## config.mk

```make
export PLATFORM = asap7
export DESIGN_NAME = fir_coef_loader
export DESIGN_NICKNAME = d
export VERILOG_FILES = /design/src/rtl/fir_coef_loader.sv
export SDC_FILE = /design/constraint.sdc
export NUM_CORES = 1
export LEC_CHECK = 0
export ABC_CLOCK_PERIOD_IN_PS = 1240
export BUFFER_PORTS_ARGS = -buffer_cell BUFx2_ASAP7_75t_R
export CAP_MARGIN = 20
export CORE_UTILIZATION = 50
export CORNER = WC
export CTS_BUF_LIST = BUFx4_ASAP7_75t_R BUFx8_ASAP7_75t_R
export DETAILED_ROUTE_END_ITERATION = 8
export GPL_ROUTABILITY_DRIVEN = 0
export MAX_ROUTING_LAYER = M5
export PLACE_DENSITY = 0.66
export SKIP_LAST_GASP = 1
export SYNTH_ARGS = -nofsm -noshare
export SYNTH_HDL_FRONTEND = slang
export SYNTH_SLANG_ARGS = --single-unit
```

## constraint.sdc

```tcl
# times in ps, capacitances in fF
create_clock -name clk -period 1240 [get_ports clk]
set_input_delay 248 -clock clk [delete_from_list [all_inputs] [get_ports clk]]
set_output_delay 248 -clock clk [all_outputs]
set_load 10 [all_outputs]
```

## src/rtl/fir_coef_loader.sv

```systemverilog
// ============================================================================
// Module      : fir_coef_loader
// Description : Streams a CPU-written coefficient buffer into an FIR tap chain.
// Revision    : 1.0  initial release
// ============================================================================
`default_nettype none

module fir_coef_loader #(
  parameter int MAX_LEN   = 64,
  parameter int AW        = 6,
  parameter int CLEAR_LEN = 1
) (
  input  logic          clk,
  input  logic          reset,
  input  logic          i_wr_en,
  input  logic [AW-1:0] i_wr_addr,
  input  logic [24:0]   i_wr_data,
  input  logic          i_start,
  input  logic          i_clear,
  input  logic          i_abort,
  input  logic [31:0]   i_fir_len,
  output logic [24:0]   o_cfg_din,
  output logic          o_cfg_ce,
  output logic          o_cfg_clear,
  output logic          o_busy,
  output logic          o_done,
  output logic          o_err,
  output logic          o_wr_rej
);

  localparam int          CW        = (CLEAR_LEN > 1) ? $clog2(CLEAR_LEN) : 1;
  localparam logic [AW:0] c_max_len = (AW+1)'(MAX_LEN);
  localparam logic [AW:0] c_one     = (AW+1)'(1);
  localparam logic [CW-1:0] c_clr_last = CW'(CLEAR_LEN - 1);

  typedef enum logic [2:0] {
    S_IDLE  = 3'd0,
    S_PRIME = 3'd1,
    S_SHIFT = 3'd2,
    S_DONE  = 3'd3,
    S_CLR   = 3'd4
  } state_t;

  state_t          r_state;
  state_t          w_next;
  logic [24:0]     r_mem [MAX_LEN];
  logic [24:0]     r_rd_data;
  logic [AW-1:0]   r_rd_addr;
  logic [AW:0]     r_cnt;
  logic [CW-1:0]   r_clr_cnt;
  logic            r_err;
  logic            r_wr_rej;
  logic            w_len_ok;
  logic            w_go;
  logic            w_addr_ok;
  logic            w_wr_accept;
  logic            w_rd_en;
  logic            w_run;

  assign w_len_ok    = (i_fir_len != 32'd0) && (i_fir_len <= 32'(MAX_LEN));
  assign w_go        = (r_state == S_IDLE) && i_start && w_len_ok;
  assign w_addr_ok   = {1'b0, i_wr_addr} < c_max_len;
  assign w_wr_accept = i_wr_en && (r_state == S_IDLE) && w_addr_ok;
  assign w_run       = (r_state == S_PRIME) || (r_state == S_SHIFT);
  // The final SHIFT cycle skips the read so cfg_din keeps buffer[0] afterwards.
  assign w_rd_en     = (r_state == S_PRIME) || ((r_state == S_SHIFT) && (r_cnt != c_one));

  always_ff @(posedge clk or posedge reset) begin
    if (reset) r_state <= S_IDLE;
    else       r_state <= w_next;
  end

  always_comb begin
    w_next      = r_state;
    o_cfg_ce    = 1'b0;
    o_cfg_clear = 1'b0;
    o_busy      = 1'b1;
    o_done      = 1'b0;
    case (r_state)
      S_IDLE: begin
        o_busy = 1'b0;
        if (i_start) begin
          if (w_len_ok) w_next = S_PRIME;
        end else if (i_clear) begin
          w_next = S_CLR;
        end
      end
      S_PRIME: begin
        w_next = i_abort ? S_IDLE : S_SHIFT;
      end
      S_SHIFT: begin
        o_cfg_ce = 1'b1;
        if (i_abort)            w_next = S_IDLE;
        else if (r_cnt == c_one) w_next = S_DONE;
      end
      S_DONE: begin
        o_done = 1'b1;
        w_next = S_IDLE;
      end
      S_CLR: begin
        o_cfg_clear = 1'b1;
        if (r_clr_cnt == c_clr_last) w_next = S_IDLE;
      end
      default: w_next = S_IDLE;
    endcase
  end

  always_ff @(posedge clk) begin
    if (w_wr_accept) r_mem[i_wr_addr] <= i_wr_data;
  end

  always_ff @(posedge clk or posedge reset) begin
    if (reset) begin
      r_rd_data <= '0;
      r_rd_addr <= '0;
      r_cnt     <= '0;
      r_clr_cnt <= '0;
      r_err     <= 1'b0;
      r_wr_rej  <= 1'b0;
    end else begin
      if (w_go) begin
        r_cnt     <= i_fir_len[AW:0];
        r_rd_addr <= i_fir_len[AW-1:0] - 1'b1;
      end else begin
        if (r_state == S_SHIFT) r_cnt <= r_cnt - c_one;
        if (w_rd_en)            r_rd_addr <= r_rd_addr - 1'b1;
      end

      if (w_rd_en) r_rd_data <= r_mem[r_rd_addr];

      if (r_state == S_CLR) r_clr_cnt <= r_clr_cnt + CW'(1);
      else                  r_clr_cnt <= '0;

      if ((r_state == S_IDLE) && i_start) r_err <= !w_len_ok;
      else if (w_run && i_abort)          r_err <= 1'b1;

      r_wr_rej <= i_wr_en && !w_wr_accept;
    end
  end

  assign o_cfg_din = r_rd_data;
  assign o_err     = r_err;
  assign o_wr_rej  = r_wr_rej;

endmodule

`default_nettype wire

```

## asap7_excerpts/config.mk

```make
# From asap7/config.mk (excerpt)
# A value set with ?= is a default, which the design's own settings replace.
export DONT_USE_CELLS          = *x1p*_ASAP7* *xp*_ASAP7*
export DONT_USE_CELLS          += SDF* ICG*
export PLACE_DENSITY ?= 0.60
export MIN_ROUTING_LAYER       ?= M2
export MIN_CLK_ROUTING_LAYER   ?= M4
export MAX_ROUTING_LAYER       ?= M7
```

## asap7_excerpts/tech.lef

```lef
# From asap7/lef/asap7_tech_1x_201209.lef (excerpt)
LAYER M1
  TYPE ROUTING ;
  DIRECTION VERTICAL ;
  PITCH 0.036 ;
  WIDTH 0.018 ;
END M1
LAYER M2
  TYPE ROUTING ;
  DIRECTION HORIZONTAL ;
  WIDTH 0.018 ;
  PITCH 0.045 0.036 ;
END M2
LAYER M3
  TYPE ROUTING ;
  DIRECTION VERTICAL ;
  PITCH 0.036 ;
  WIDTH 0.018 ;
END M3
LAYER M4
  TYPE ROUTING ;
  DIRECTION HORIZONTAL ;
  PITCH 0.048 ;
  WIDTH 0.024 ;
END M4
LAYER M5
  TYPE ROUTING ;
  DIRECTION VERTICAL ;
  PITCH 0.048 ;
  WIDTH 0.024 ;
END M5
LAYER M6
  TYPE ROUTING ;
  DIRECTION HORIZONTAL ;
  PITCH 0.064 ;
  WIDTH 0.032 ;
END M6
LAYER M7
  TYPE ROUTING ;
  DIRECTION VERTICAL ;
  PITCH 0.064 ;
  WIDTH 0.032 ;
  TYPE ROUTING ;
  DIRECTION VERTICAL ;
END M7
# From asap7/lef/asap7sc7p5t_28_R_1x_220121a.lef (excerpt)
SITE asap7sc7p5t
  CLASS CORE ;
  SIZE 0.054 BY 0.270 ;
END asap7sc7p5t
```

## asap7_excerpts/setRC.tcl

```tcl
# From asap7/setRC.tcl (excerpt)
# Resistance in kohm and capacitance in fF, per um of wire. Final timing uses extracted values instead.
set_layer_rc -layer M2 -resistance 4.62311E-02 -capacitance 1.84542E-01
set_layer_rc -layer M3 -resistance 3.63251E-02 -capacitance 1.53955E-01
set_layer_rc -layer M4 -resistance 2.03083E-02 -capacitance 1.89434E-01
set_layer_rc -layer M5 -resistance 1.93005E-02 -capacitance 1.71593E-01
set_layer_rc -layer M6 -resistance 1.18619E-02 -capacitance 1.76146E-01
set_layer_rc -layer M7 -resistance 1.25311E-02 -capacitance 1.47030E-01
set_wire_rc -signal -resistance 3.23151E-02 -capacitance 1.73323E-01
set_wire_rc -clock -resistance 5.13971E-02 -capacitance 1.44549E-01
```

## asap7_excerpts/cells.lib

```liberty
/* Parts of the Liberty data used for synthesis and timing (excerpt, values as in the source).
   Cells: for some kinds of gate, the type with the most total area after synthesis of the first
   run. Some cells of the worst setup path after synthesis of the first run are included. Delay
   tables are given for some arcs of that path. Units and nominal conditions, the same in each file,
   are given once. Other cells, attributes and tables are omitted. */
/* asap7/lib/NLDM/asap7sc7p5t_AO_RVT_SS_nldm_211120.lib.gz */
library (asap7sc7p5t_AO_RVT_SS_nldm_211120) {
  delay_model : table_lookup;
  capacitive_load_unit (1,ff);
  leakage_power_unit : "1pW";
  time_unit : "1ps";
  voltage_unit : "1V";
  input_threshold_pct_fall : 50;
  input_threshold_pct_rise : 50;
  nom_temperature : 100;
  nom_voltage : 0.63;
  output_threshold_pct_fall : 50;
  output_threshold_pct_rise : 50;
  slew_lower_threshold_pct_fall : 10;
  slew_lower_threshold_pct_rise : 10;
  slew_upper_threshold_pct_fall : 90;
  slew_upper_threshold_pct_rise : 90;
  operating_conditions (PVT_0P63V_100C) {
    process : 1;
    temperature : 100;
    voltage : 0.63;
  }
  cell (AO21x1_ASAP7_75t_R) {
    area : 0.08748;
    leakage_power () {
      value : 1595.57;
    }
    pin (Y) {
      direction : output;
      function : "(A1 * A2) + (B)";
      max_capacitance : 46.08;
    }
    pin (A1) {
      direction : input;
      capacitance : 0.514506;
    }
    pin (A2) {
      direction : input;
      capacitance : 0.528252;
    }
    pin (B) {
      direction : input;
      capacitance : 0.529141;
    }
  }
}
/* asap7/lib/NLDM/asap7sc7p5t_OA_RVT_SS_nldm_211120.lib.gz */
library (asap7sc7p5t_OA_RVT_SS_nldm_211120) {
  lu_table_template (delay_template_7x7_x1) {
    variable_1 : input_net_transition;
    variable_2 : total_output_net_capacitance;
  }
  cell (OA211x2_ASAP7_75t_R) {
    area : 0.11664;
    leakage_power () {
      value : 2244.72;
    }
    pin (Y) {
      direction : output;
      function : "(A1 * B * C) + (A2 * B * C)";
      max_capacitance : 92.16;
    }
    pin (A1) {
      direction : input;
      capacitance : 0.452518;
    }
    pin (A2) {
      direction : input;
      capacitance : 0.481403;
    }
    pin (B) {
      direction : input;
      capacitance : 0.364942;
    }
    pin (C) {
      direction : input;
      capacitance : 0.375156;
    }
  }
  cell (OAI21x1_ASAP7_75t_R) {
    area : 0.11664;
    pin (Y) {
      direction : output;
      function : "(!A1 * !A2) + (!B)";
      max_capacitance : 46.08;
      timing () {
        related_pin : "A1";
        timing_sense : negative_unate;
        timing_type : combinational;
        cell_fall (delay_template_7x7_x1) {
          index_1 ("5, 10, 20, 40, 80, 160, 320");
          index_2 ("0.72, 1.44, 2.88, 5.76, 11.52, 23.04, 46.08");
          values ( \
            "10.7625, 14.0003, 20.3536, 32.9316, 58.0303, 108.173, 208.434", \
            "12.0554, 15.3365, 21.7456, 34.3535, 59.4565, 109.616, 209.887", \
            "14.4147, 17.9204, 24.3574, 37.0268, 62.2047, 112.372, 212.595", \
            "17.9391, 22.0894, 29.4123, 42.3568, 67.5714, 117.476, 217.801", \
            "23.0167, 28.4098, 37.3755, 52.2025, 78.2571, 128.292, 228.581", \
            "29.6326, 37.0388, 48.958, 67.7813, 97.8503, 150.134, 250.372", \
            "37.9143, 48.3251, 64.6455, 89.9423, 128.052, 189.172, 294.402" \
          );
        }
      }
    }
    pin (A1) {
      direction : input;
      capacitance : 1.02824;
    }
    pin (A2) {
      direction : input;
      capacitance : 0.874367;
    }
    pin (B) {
      direction : input;
      capacitance : 1.16756;
    }
  }
}
/* asap7/lib/NLDM/asap7sc7p5t_SEQ_RVT_SS_nldm_220123.lib */
library (asap7sc7p5t_SEQ_RVT_SS_nldm_220123) {
  cell (DFFHQNx1_ASAP7_75t_R) {
    area : 0.2916;
    leakage_power () {
      value : 3148.24;
    }
    pin (QN) {
      direction : output;
      function : "IQN";
      max_capacitance : 46.08;
    }
    pin (CLK) {
      direction : input;
      capacitance : 0.446638;
    }
    pin (D) {
      direction : input;
      capacitance : 0.524726;
    }
    ff (IQN,IQNN) {
      clocked_on : "CLK";
      next_state : "!D";
    }
  }
}
/* asap7/lib/NLDM/asap7sc7p5t_SIMPLE_RVT_SS_nldm_211120.lib.gz */
library (asap7sc7p5t_SIMPLE_RVT_SS_nldm_211120) {
  lu_table_template (delay_template_7x7_x1) {
    variable_1 : input_net_transition;
    variable_2 : total_output_net_capacitance;
  }
  cell (NAND2x1_ASAP7_75t_R) {
    area : 0.08748;
    leakage_power () {
      value : 1019.9;
    }
    pin (Y) {
      direction : output;
      function : "(!A) + (!B)";
      max_capacitance : 46.08;
    }
    pin (A) {
      direction : input;
      capacitance : 0.924899;
    }
    pin (B) {
      direction : input;
      capacitance : 0.924444;
    }
  }
  cell (NOR2x1_ASAP7_75t_R) {
    area : 0.08748;
    leakage_power () {
      value : 1352.53;
    }
    pin (Y) {
      direction : output;
      function : "(!A * !B)";
      max_capacitance : 46.08;
    }
    pin (A) {
      direction : input;
      capacitance : 0.940205;
    }
    pin (B) {
      direction : input;
      capacitance : 0.955654;
    }
  }
  cell (NOR3x1_ASAP7_75t_R) {
    area : 0.16038;
    pin (Y) {
      direction : output;
      function : "(!A * !B * !C)";
      max_capacitance : 46.08;
      timing () {
        related_pin : "B";
        timing_sense : negative_unate;
        timing_type : combinational;
        cell_rise (delay_template_7x7_x1) {
          index_1 ("5, 10, 20, 40, 80, 160, 320");
          index_2 ("0.72, 1.44, 2.88, 5.76, 11.52, 23.04, 46.08");
          values ( \
            "16.7035, 21.378, 30.6362, 49.0691, 85.875, 159.453, 306.579", \
            "18.1799, 22.8819, 32.1787, 50.6415, 87.4749, 161.027, 308.171", \
            "20.7815, 25.4844, 34.836, 53.3322, 90.1387, 163.71, 310.867", \
            "24.4651, 29.9431, 39.6699, 58.1185, 95.0361, 168.601, 315.728", \
            "28.5836, 35.424, 47.1628, 67.5522, 104.504, 178.196, 325.126", \
            "32.2866, 41.322, 56.4372, 81.2919, 122.679, 196.167, 343.224", \
            "33.5753, 45.9057, 66.2572, 98.0013, 149.621, 233.367, 381.518" \
          );
        }
      }
    }
    pin (A) {
      direction : input;
      capacitance : 1.23665;
    }
    pin (B) {
      direction : input;
      capacitance : 1.19875;
    }
    pin (C) {
      direction : input;
      capacitance : 1.15363;
    }
  }
}
```

* Use of the excerpt's cells after synthesis of the first run
Instances and area:
- DFFHQNx1 | number 1600, area of all instances 466.560 um^2
- AO21x1 | number 1742, area of all instances 152.390 um^2
- NOR2x1 | number 1628, area of all instances 142.417 um^2
- OA211x2 | number 764, area of all instances 89.113 um^2
- NAND2x1 | number 797, area of all instances 69.722 um^2
- OAI21x1 | number 21, area of all instances 2.449 um^2
- NOR3x1 | number 2, area of all instances 0.321 um^2
- other types (32) | number 2181, area of all instances 172.583 um^2
- all cells | number 8735, area of all instances 1095.556 um^2

* Worst setup path after synthesis of the first run, arc by arc
OpenSTA, ideal clock, no wires.
Start of the path: path type input to register, arrival at the input port 248.0 ps
Arc by arc:
- OR4x1 | timing arc D -> Y, edges fall -> fall, input transition 0.0 ps, load 0.47 fF, arc delay 53.7 ps, arrival at the output 301.7 ps
- OR5x1 | timing arc E -> Y, edges fall -> fall, input transition 19.7 ps, load 0.51 fF, arc delay 71.6 ps, arrival at the output 373.3 ps
- OR3x2 | timing arc B -> Y, edges fall -> fall, input transition 23.8 ps, load 4.44 fF, arc delay 69.1 ps, arrival at the output 442.3 ps
- NOR3x1 | timing arc B -> Y, edges fall -> rise, input transition 38.5 ps, load 2.91 fF, arc delay 39.5 ps, arrival at the output 481.8 ps
- OAI21x1 | timing arc A1 -> Y, edges rise -> fall, input transition 58.5 ps, load 1.99 fF, arc delay 28.1 ps, arrival at the output 510.0 ps
- OA211x2 | timing arc C -> Y, edges fall -> fall, input transition 31.7 ps, load 1.40 fF, arc delay 64.4 ps, arrival at the output 574.4 ps
- XNOR2x1 | timing arc B -> Y, edges fall -> fall, input transition 24.3 ps, load 1.12 fF, arc delay 34.5 ps, arrival at the output 608.9 ps
- AOI22x1 | timing arc A2 -> Y, edges fall -> rise, input transition 26.2 ps, load 0.53 fF, arc delay 21.4 ps, arrival at the output 630.3 ps
At the end point: data arrival time 630.3 ps, data required time 1202.0 ps, setup slack 571.7 ps

==> results.ini, run 1 <==
[finish]
nFillCells=10900
drive_gt1_share_pct=19.7
diodes=0
synthToLayoutAreaGrowth_pct=2.34
final_util_pct=51.3
nets=8455

[floorplan]
die_h_um=48.8
ios=100
die_area_um2=2380
start_util_pct=50.2
core_um2=2180
std_cell_rows=173
die_w_um=48.8

[route]
wl_per_cell_um=2.88
m2_length_mm=10.4
wl_m4_mm=3.06
avgViaCountPerCell=8.29
drc=0
ant_nets=0
via_count=74400
drtIter0Drc=1993
routed_wl_mm=25.8
firstDrtPassIters=4
routed-wl-m3_mm=11.9

[worst_setup_path]
path_max_fanout=112
cp_cell_sequence=INVx6 -> BUFx6f -> OA211x2 -> OA33x2 -> AO21x1 -> OA211x2 -> OR3x1
start_kind=flop
r2r_start=r_rd_addr[0]$_DFFE_PP0P_
cpLargestDelayFamily=compound AO/OA/AOI/OAI gates
rrSetupSlack_ps=371
cpMostUsedCell=OA211x2
end_kind=flop
worstReg2RegEnd=o_cfg_din[11]$_DFFE_PP0P_
slowest_stage=DFFASRHQNx1
cpPeakStageDelay_ps=187
critPathBufInv=2
worstPathRequired_ps=1389
crit_arrival_ps=1018
worst-setup-path-type=flop to flop
reg2regPathDepth=7

[logic_synthesis]
syn_inst=8735
yosys_warnings=1
syn_area_um2=1100
syn_avg_cell_area_um2=0.125
synthFlopType=DFFHQNx1
yosys.cell_types.count=39
ys_ff_latch=1644
yosysSeqAreaShare_pct=44.1
async_flop_share_pct=2.68

[timing]
maxSlewHeadroom_pct=4.72
finalCriticalPeriod_ps=869
setup_viol_count_final=0
clock.fmax_mhz=1150
post-route-period-util_pct=70.1
finalHoldViolations=0
tns_ps=0
fin_skew_ps=12.4
worstMarginPinSlew_ps=305
slew_viol_final=0
rsz0062_at_grt=false
whs_ps=101

[clock_network]
tritoncts=done
cts.htree.levels=4
clkTransAtPathRegs_ps=22
cts_resized=0
max-clock-path-buffers=3
root_buffer=BUFx8
post-cts-setup-buffer-count=0
clock_latency_ps=166
cts_hold_buf=0
cts.sinks=1644
numCtsBuffers=196

[power_and_ir_drop]
total_leakage_power_nw=12800
irDropWorstVdd_mv=1.11
p_total_mw=4.03
power.density_nw_per_um2=3600

[hold_path]
hp-start=r_clr_cnt$_DFF_PP0_
hold_path.class=flop to flop
hold_depth=2
holdPathEnd=r_state[2]$_DFFE_PP0P_

[global_route]
grt_max_degree=113
grt_pass1_vias=64000
track_usage_pct=16.4
grt-ovfl-total=0
grt_pass1_wl_mm=37.8

[place]
port_buffers=99
hpwl_mm=15.4

[status]
status=finished clean

[flow_run]
cap_viol_max_count=0

[power breakdown]
| group | internal [mW] | switching (mW) |
|---|---|---|
| Clock | 0.621 | 0.438 |
| Sequential | 1.83 | 0.256 |
| Combinational | 0.550 | 0.326 |
| Total | 3.00 | 1.02 |
[routing by layer]
layer | part of all wire (%) | track usage, %
M2 | 40 | 31.9
M3 | 46 | 24.6
M4 | 12 | 3.47
M5 | 1.8 | 1.80
M6 | 0 | -
M7 | 0 | -
[per-stage QoR]
stage | std cells | setup WS (ps) | area [µm²]
6_report | 8968 | 371 | 1120
4_1_cts | 8968 | 413 | 1120
5_1_grt | 8968 | 370 | 1120
2_1_floorplan | 8778 | 572 | 1100
3_5_place_dp | 8621 | 378 | 1070
3_3_place_gp | 8621 | 379 | 1070
[registers in the layout, indices dropped and copies added, names as in the netlist]
register / flops
r_mem: 1600
o_err: 1
o_cfg_din: 25
r_cnt: 7
r_state: 3
r_rd_addr: 6
r_clr_cnt: 1
o_wr_rej: 1
[synthesized netlist by cell type, types with 10 or more instances]
cell type,count,area [µm²]
OA33x2,165,24.1
BUFx6f,12,1.75
BUFx3,102,8.92
BUFx2,726,52.9
OAI21x1,21,2.45
AND4x1,30,3.06
INVx1,793,34.7
AO33x2,11,1.60
OA211x2,764,89.1
OA21x2,18,1.84
OR4x1,14,1.43
DFFASRHQNx1,44,16.7
AO21x1,1742,152
NOR2x1,1628,142
NAND2x1,797,69.7
OR3x1,57,4.99
DFFHQNx1,1600,467
AND3x1,61,5.34
AND2x2,90,7.87
XNOR2x2,10,1.60
[layout make-up]
type                            count  area [µm²]  share of cell area [%]
Sequential cell                  1644         483                    43.1
Tap cell                          433        12.6                    1.13
Clock inverter                     25        1.69                   0.151
Timing Repair Buffer              255        21.9                    1.96
Clock buffer                      322        51.5                    4.60
Inverter                          795        35.0                    3.12
Tie cell                           44        1.92                   0.172
Multi-Input combinational cell   5450         513                    45.8
[kinds of logic after synthesis]
family	synth area share, %
flip-flops	44.1
AO/OA/AOI/OAI	25.0
other	0.00399
XOR/XNOR	0.193
AND/OR/NAND/NOR	21.6
buffers and inverters	9.04
[cell usage in the layout, fill, tap and decap left out, types with 57 or more instances in the layout]
master and n:
OA211x2 764, NAND2x1 797, BUFx2 146, OR3x1 57
AND3x1 61, BUFx3 63, AND2x2 90, INVx1 790
NOR2x1 1628, DFFHQNx1 1600, BUFx4 66, BUFx8 256
AO21x1 1742, OA33x2 165
[worst max path at each step]
stage / cells past startpoint / end / slack, ps / from
2_1_floorplan: 8 / r_rd_addr[5]$_DFFE_PP0P_ / 572 / i_fir_len[12]
3_3_place_gp: 8 / r_mem[31][16]$_DFFE_PP_ / 379 / i_wr_addr[5]
3_5_place_dp: 8 / r_mem[31][6]$_DFFE_PP_ / 378 / i_wr_addr[5]
4_1_cts: 7 / o_cfg_din[22]$_DFFE_PP0P_ / 413 / r_rd_addr[0]$_DFFE_PP0P_
5_1_grt: 7 / o_cfg_din[22]$_DFFE_PP0P_ / 370 / r_rd_addr[0]$_DFFE_PP0P_
6_report: 7 / o_cfg_din[11]$_DFFE_PP0P_ / 371 / r_rd_addr[0]$_DFFE_PP0P_
[worst register-to-register path, stage by stage (launching register included)]
cell,delay (ps)
DFFASRHQNx1,187
INVx6,139
BUFx6f,124
OA211x2,163
OA33x2,64
AO21x1,50
OA211x2,76
OR3x1,53
Power figures use the tool's default switching activity.
==> run 2, diff against run 1 <==
ABC_AREA = 1   (was default)
ABC_CLOCK_PERIOD_IN_PS = 895   (was 1240)
clock period = 895 ps   (was 1240 ps; I/O delays follow)
==> run 2 against run 1 <==
  * Combinational power grew to 3.5 times the previous value
  * Synthesized area rose by 1.5%
  * Sequential cell count unchanged
  * Power rose by 86%
  * Utilization increased by 0.79 points
  * Clock power grew 44%
  * Synthesized cell count is 0.50% higher
  * Hold slack worse by 39 ps
  * Final area increased by 2.8%
  * Sequential power rose by 37%
==> results.ini, run 2 <==
[status]
status=finished clean

[logic_synthesis]
async_flop_share_pct=2.68
yosysSeqAreaShare_pct=43.5
syn_avg_cell_area_um2=0.127
yosysMostFrequentCell=AO21x1
syn_area_um2=1110
ys_top_cells_by_count=2148 x AO21x1, 1600 x DFFHQNx1, 1355 x OA21x2
synth_top_area_share_pct=42.0
synthFlopType=DFFHQNx1
ys_top_cells_by_area=DFFHQNx1 42%, AO21x1 17%, OA21x2 12%, NAND2x1 7.5%, NOR2x1 6.5%
ys_ff_latch=1644
syn_inst=8779
yosys.cell_types.count=37
synth_top_cell_by_area=DFFHQNx1
yosys_warnings=1

[clock_network]
tritoncts=done
cts_hold_buf=0
cts.htree.levels=4
cts.sinks=1644
post-cts-setup-buffer-count=0
clkTransAtPathRegs_ps=21
max-clock-path-buffers=3
cts_resized=0
root_buffer=BUFx8
clock_latency_ps=167
numCtsBuffers=201

[worst_setup_path]
slowest_stage=DFFASRHQNx1
worst-setup-path-type=flop to flop
worstReg2RegEnd=o_cfg_din[11]$_DFFE_PP0P_
cp_cell_sequence=BUFx5 -> BUFx6f -> AO21x1 -> AO21x1 -> AO21x1 -> AO21x1 -> OA21x2 -> NOR2x1 -> OAI21x1 -> AOI21x1
reg2regPathDepth=10
end_kind=flop
rrSetupSlack_ps=188
r2r_start=r_rd_addr[1]$_DFFE_PP0P_
cpMostUsedCell=AO21x1
path_max_fanout=63
cpPeakStageDelay_ps=117
crit_arrival_ps=833
worstPathRequired_ps=1021
start_kind=flop

[global_route]
grt_pass1_wl_mm=41.4
grt-ovfl-total=0
grt_pass1_vias=68200
track_usage_pct=17.9
grt_max_degree=80

[route]
route.top_layer_used=M5
avgViaCountPerCell=8.57
via_count=78300
wl_m4_mm=3.27
drtIter0Drc=1618
wl_per_cell_um=3.13
routed-wl-m3_mm=13.7
m2_length_mm=11.0
routed_wl_mm=28.6
drc=0
ant_nets=0
firstDrtPassIters=5

[timing]
maxSlewHeadroom_pct=9.19
finalHoldViolations=0
whs_ps=61.9
fin_skew_ps=13.9
slew_viol_final=0
finalCriticalPeriod_ps=707
post-route-period-util_pct=79.0
setup_viol_count_final=0
tns_ps=0
clock.fmax_mhz=1410
worstMarginPinSlew_ps=291
rsz0062_at_grt=false

[place]
hpwl_mm=17.1
dpl_cell_area_um2=1100
port_buffers=99

[floorplan]
core_um2=2210
ios=100
start_util_pct=50.2
die_h_um=49.1
die_area_um2=2420
std_cell_rows=174
die_w_um=49.1

[power_and_ir_drop]
p_total_mw=7.52
total_leakage_power_nw=14200
irDropWorstVdd_mv=3.02
power.density_nw_per_um2=6520

[finish]
nFillCells=11100
layout_common_cells=2148 x AO21x1, 1600 x DFFHQNx1, 1355 x OA21x2
ff_latch_area_um2=483
layout_commonest_cell=AO21x1
largest_register_ffs=1600
synthToLayoutAreaGrowth_pct=3.72
nets=8601
top_register=r_mem
drive_gt1_share_pct=26.5
fin_area_um2=1150
multi_input_area_um2=550
diodes=0

[flow_run]
cap_viol_max_count=0

[hold_path]
hold_path.class=input port to asynchronous set/reset pin

## run 2: cell count changes after synthesis, sizes merged, moves of 162 or more
cell and delta:
OA21 +1337, OA211 -753, AOI21 +162, AO21 +405, NOR2 -790, INV -451
OA33 -165
## run 2: kinds of logic after synthesis
logic type	synth area share, %
and+or+nand+nor	17.2
DFF	43.5
buffers and inverters	7.06
xor gates and xnor gates	0.0590
AOI/OAI and AO/OA	32.3
other	0.00394
## run 2: metrics by stage
stage | instances | utilization, % | setup slack (ps)
CTS | 9136 | 52.1 | 210
global placement | 8765 | 49.5 | 204
floorplan | 8822 | - | 338
global route | 9136 | 52.1 | 184
finish | 9136 | 52.1 | 188
detailed placement | 8765 | 49.5 | 201
## run 2: critical path: cells and delay by family, from the launching register on
family	cells	cell delay, ps
buffers and inverters	2	152
and+or+nand+nor	1	41
AOI/OAI and AO/OA	7	261
DFF	1	117
## run 2: per-layer routing
metal,global-route usage [%],vias to the layer above
M7,-,-
M6,-,0
M5,2.17,0
M4,3.45,447
M3,27.9,4824
M2,33.4,44200
M1,-,28800
## run 2: worst max path at each step
stage                                   from                         to  slack [ps]
finish              r_rd_addr[1]$_DFFE_PP0P_  o_cfg_din[11]$_DFFE_PP0P_         188
global route          r_state[1]$_DFFE_PP0P_   o_cfg_din[6]$_DFFE_PP0P_         184
floorplan                       i_fir_len[7]   r_rd_addr[3]$_DFFE_PP0P_         338
CTS                   r_state[1]$_DFFE_PP0P_   o_cfg_din[6]$_DFFE_PP0P_         210
detailed placement                   i_wr_en    r_mem[56][14]$_DFFE_PP_         201
global placement                i_wr_addr[5]    r_mem[21][15]$_DFFE_PP_         204
## run 2: where the power goes
part | leakage (nW) | total (mW) | switching, mW | internal (mW)
registers | 5280 | 2.86 | 0.288 | 2.56
clock network | 1030 | 1.53 | 0.623 | 0.909
logic | 7930 | 3.13 | 1.55 | 1.57
total | 14200 | 7.52 | 2.46 | 5.04
## run 2: cell type report
class,instances,area share [%]
multi-input cells,5943,47.7
flip-flops and latches,1644,41.9
clock buffers,346,4.73
repair buffers,354,2.85
inverters,344,1.35
well taps,436,1.10
clock inverters,25,0.204
tie cells,44,0.167
==> run 3, diff against run 2 <==
ABC_CLOCK_PERIOD_IN_PS = 735   (was 895)
clock period = 735 ps   (was 895 ps; I/O delays follow)
==> run 3 against run 2 <==
  * Non-clock buffer count is 103 higher
  * Hold slack got worse by 33 ps
  * Clock skew is essentially flat
  * Via count is 0.14% higher
  * Critical path type unchanged
==> results.ini, run 3 (same netlist as run 2, synthesis figures left out) <==
[timing]
finalCriticalPeriod_ps=663
worstMarginPinSlew_ps=300
rsz0062_at_grt=false
whs_ps=28.7
tns_ps=0
setup_viol_count_final=0
finalHoldViolations=0
slew_viol_final=0
maxSlewHeadroom_pct=6.30
post-route-period-util_pct=90.3
fin_skew_ps=13.9
clock.fmax_mhz=1510

[route]
wl_per_cell_um=3.15
ant_nets=0
drtIter0Drc=1453
firstDrtPassIters=7
via_count=78400
avgViaCountPerCell=8.48
routed_wl_mm=29.1
drc=0

[place]
port_buffers=99
hpwl_mm=17.9
dp_cells=8868

[clock_network]
clock_latency_ps=167
root_buffer=BUFx8
cts_hold_buf=0
cts.htree.levels=4
post-cts-setup-buffer-count=0
tritoncts=done
cts_resized=0
cts.sinks=1644
numCtsBuffers=201
max-clock-path-buffers=3
clkTransAtPathRegs_ps=21

[worst_setup_path]
worstPathRequired_ps=862
rrSetupSlack_ps=72
path_max_fanout=40
reg2regPathDepth=11
r2r_start=r_rd_addr[0]$_DFFE_PP0P_
worst-setup-path-type=flop to flop
end_kind=flop
crit_arrival_ps=790
start_kind=flop
worstReg2RegEnd=o_cfg_din[21]$_DFFE_PP0P_

[finish]
diodes=0
layout_common_cells=2148 x AO21x1, 1600 x DFFHQNx1, 1355 x OA21x2
top_register=r_mem
largest_register_ffs=1600
layout_commonest_cell=AO21x1
drive_gt1_share_pct=27.4
nets=8704
layout.cells.non_filler=9241
nFillCells=11200
synthToLayoutAreaGrowth_pct=4.62

[power_and_ir_drop]
p_sw_share_pct=32.7
p_comb_share_pct=42.0
clkPwrFrac_pct=20.2
p_sw_mw=3.01
p_int_mw=6.18
power.density_nw_per_um2=7920
total_leakage_power_nw=14500
sequentialPowerShare_pct=37.7
irDropWorstVdd_mv=2.59

[floorplan]
die_area_um2=2420
die_w_um=49.1
start_util_pct=50.2
std_cell_rows=174
ios=100
core_um2=2210
die_h_um=49.1

[status]
status=finished clean

[global_route]
grt_max_degree=80
track_usage_pct=18.2
grt-ovfl-total=0
grt_pass1_vias=68500
grt_pass1_wl_mm=42.0

[hold_path]
hp-start=i_abort
hold_depth=3
hold_path.class=input port to flop
holdPathEnd=r_state[1]$_DFFE_PP0P_

[flow_run]
cap_viol_max_count=0

==> run 3: cell type report <==
| cell class | instances | area, µm² | area share [%] |
|---|---|---|---|
| multi-input cells | 5943 | 550 | 47.3 |
| flip-flops and latches | 1644 | 483 | 41.6 |
| clock buffers | 351 | 54.9 | 4.72 |
| repair buffers | 457 | 43.3 | 3.72 |
| inverters | 344 | 15.5 | 1.34 |
| well taps | 436 | 12.7 | 1.09 |
| tie cells | 44 | 1.92 | 0.166 |
| clock inverters | 22 | 1.52 | 0.130 |
==> run 3: metrics by stage <==
stage	power [mW]	setup slack [ps]	instance area (µm²)	util (%)
after floorplan	6.76	210	1110	-
after CTS	9.19	76.6	1160	52.6
final	9.21	71.5	1160	52.6
after detailed placement	7.38	85.5	1110	50.0
after global placement	7.37	80.9	1110	50.0
after global routing	9.47	53.8	1160	52.6
==> run 3: power groups by stage <==
stage | sequential, mW | combinational (mW) | clock, mW
CTS | 3.47 | 3.85 | 1.86
finish | 3.47 | 3.87 | 1.86
global placement | 3.54 | 3.83 | 0
global route | 3.50 | 4.03 | 1.94
detailed placement | 3.54 | 3.84 | 0
floorplan | 3.50 | 3.26 | 0
==> run 3: worst max-delay path, cell delays in order, from the launching register on <==
cell and delay [ps]:
DFFASRHQNx1 122, BUFx6f 60, BUFx6f 55, BUFx5 78
AO21x1 48, AO21x1 34, OA21x2 27, AOI21x1 19
AOI21x1 22, AOI21x1 53, AOI21x1 55, AOI21x1 24
==> run 3: worst max path at each step <==
stage,from,slack [ps],end,cells after the start
after CTS,r_state[1]$_DFFE_PP0P_,77,o_cfg_din[20]$_DFFE_PP0P_,9
after global placement,r_rd_addr[2]$_DFFE_PP0P_,81,o_cfg_din[20]$_DFFE_PP0P_,8
after detailed placement,r_state[1]$_DFFE_PP0P_,86,o_cfg_din[20]$_DFFE_PP0P_,9
after floorplan,i_fir_len[7],210,r_rd_addr[3]$_DFFE_PP0P_,11
final,r_rd_addr[0]$_DFFE_PP0P_,72,o_cfg_din[21]$_DFFE_PP0P_,11
after global routing,r_state[1]$_DFFE_PP0P_,54,o_cfg_din[20]$_DFFE_PP0P_,9
==> run 3: routing by layer <==
metal	up-vias	track usage [%]	wire, µm
M7	-	-	0
M6	0	-	0
M3	4865	28.5	13900
M2	44100	33.6	11100
M4	444	3.69	3460
M1	29000	-	-
M5	0	2.26	636
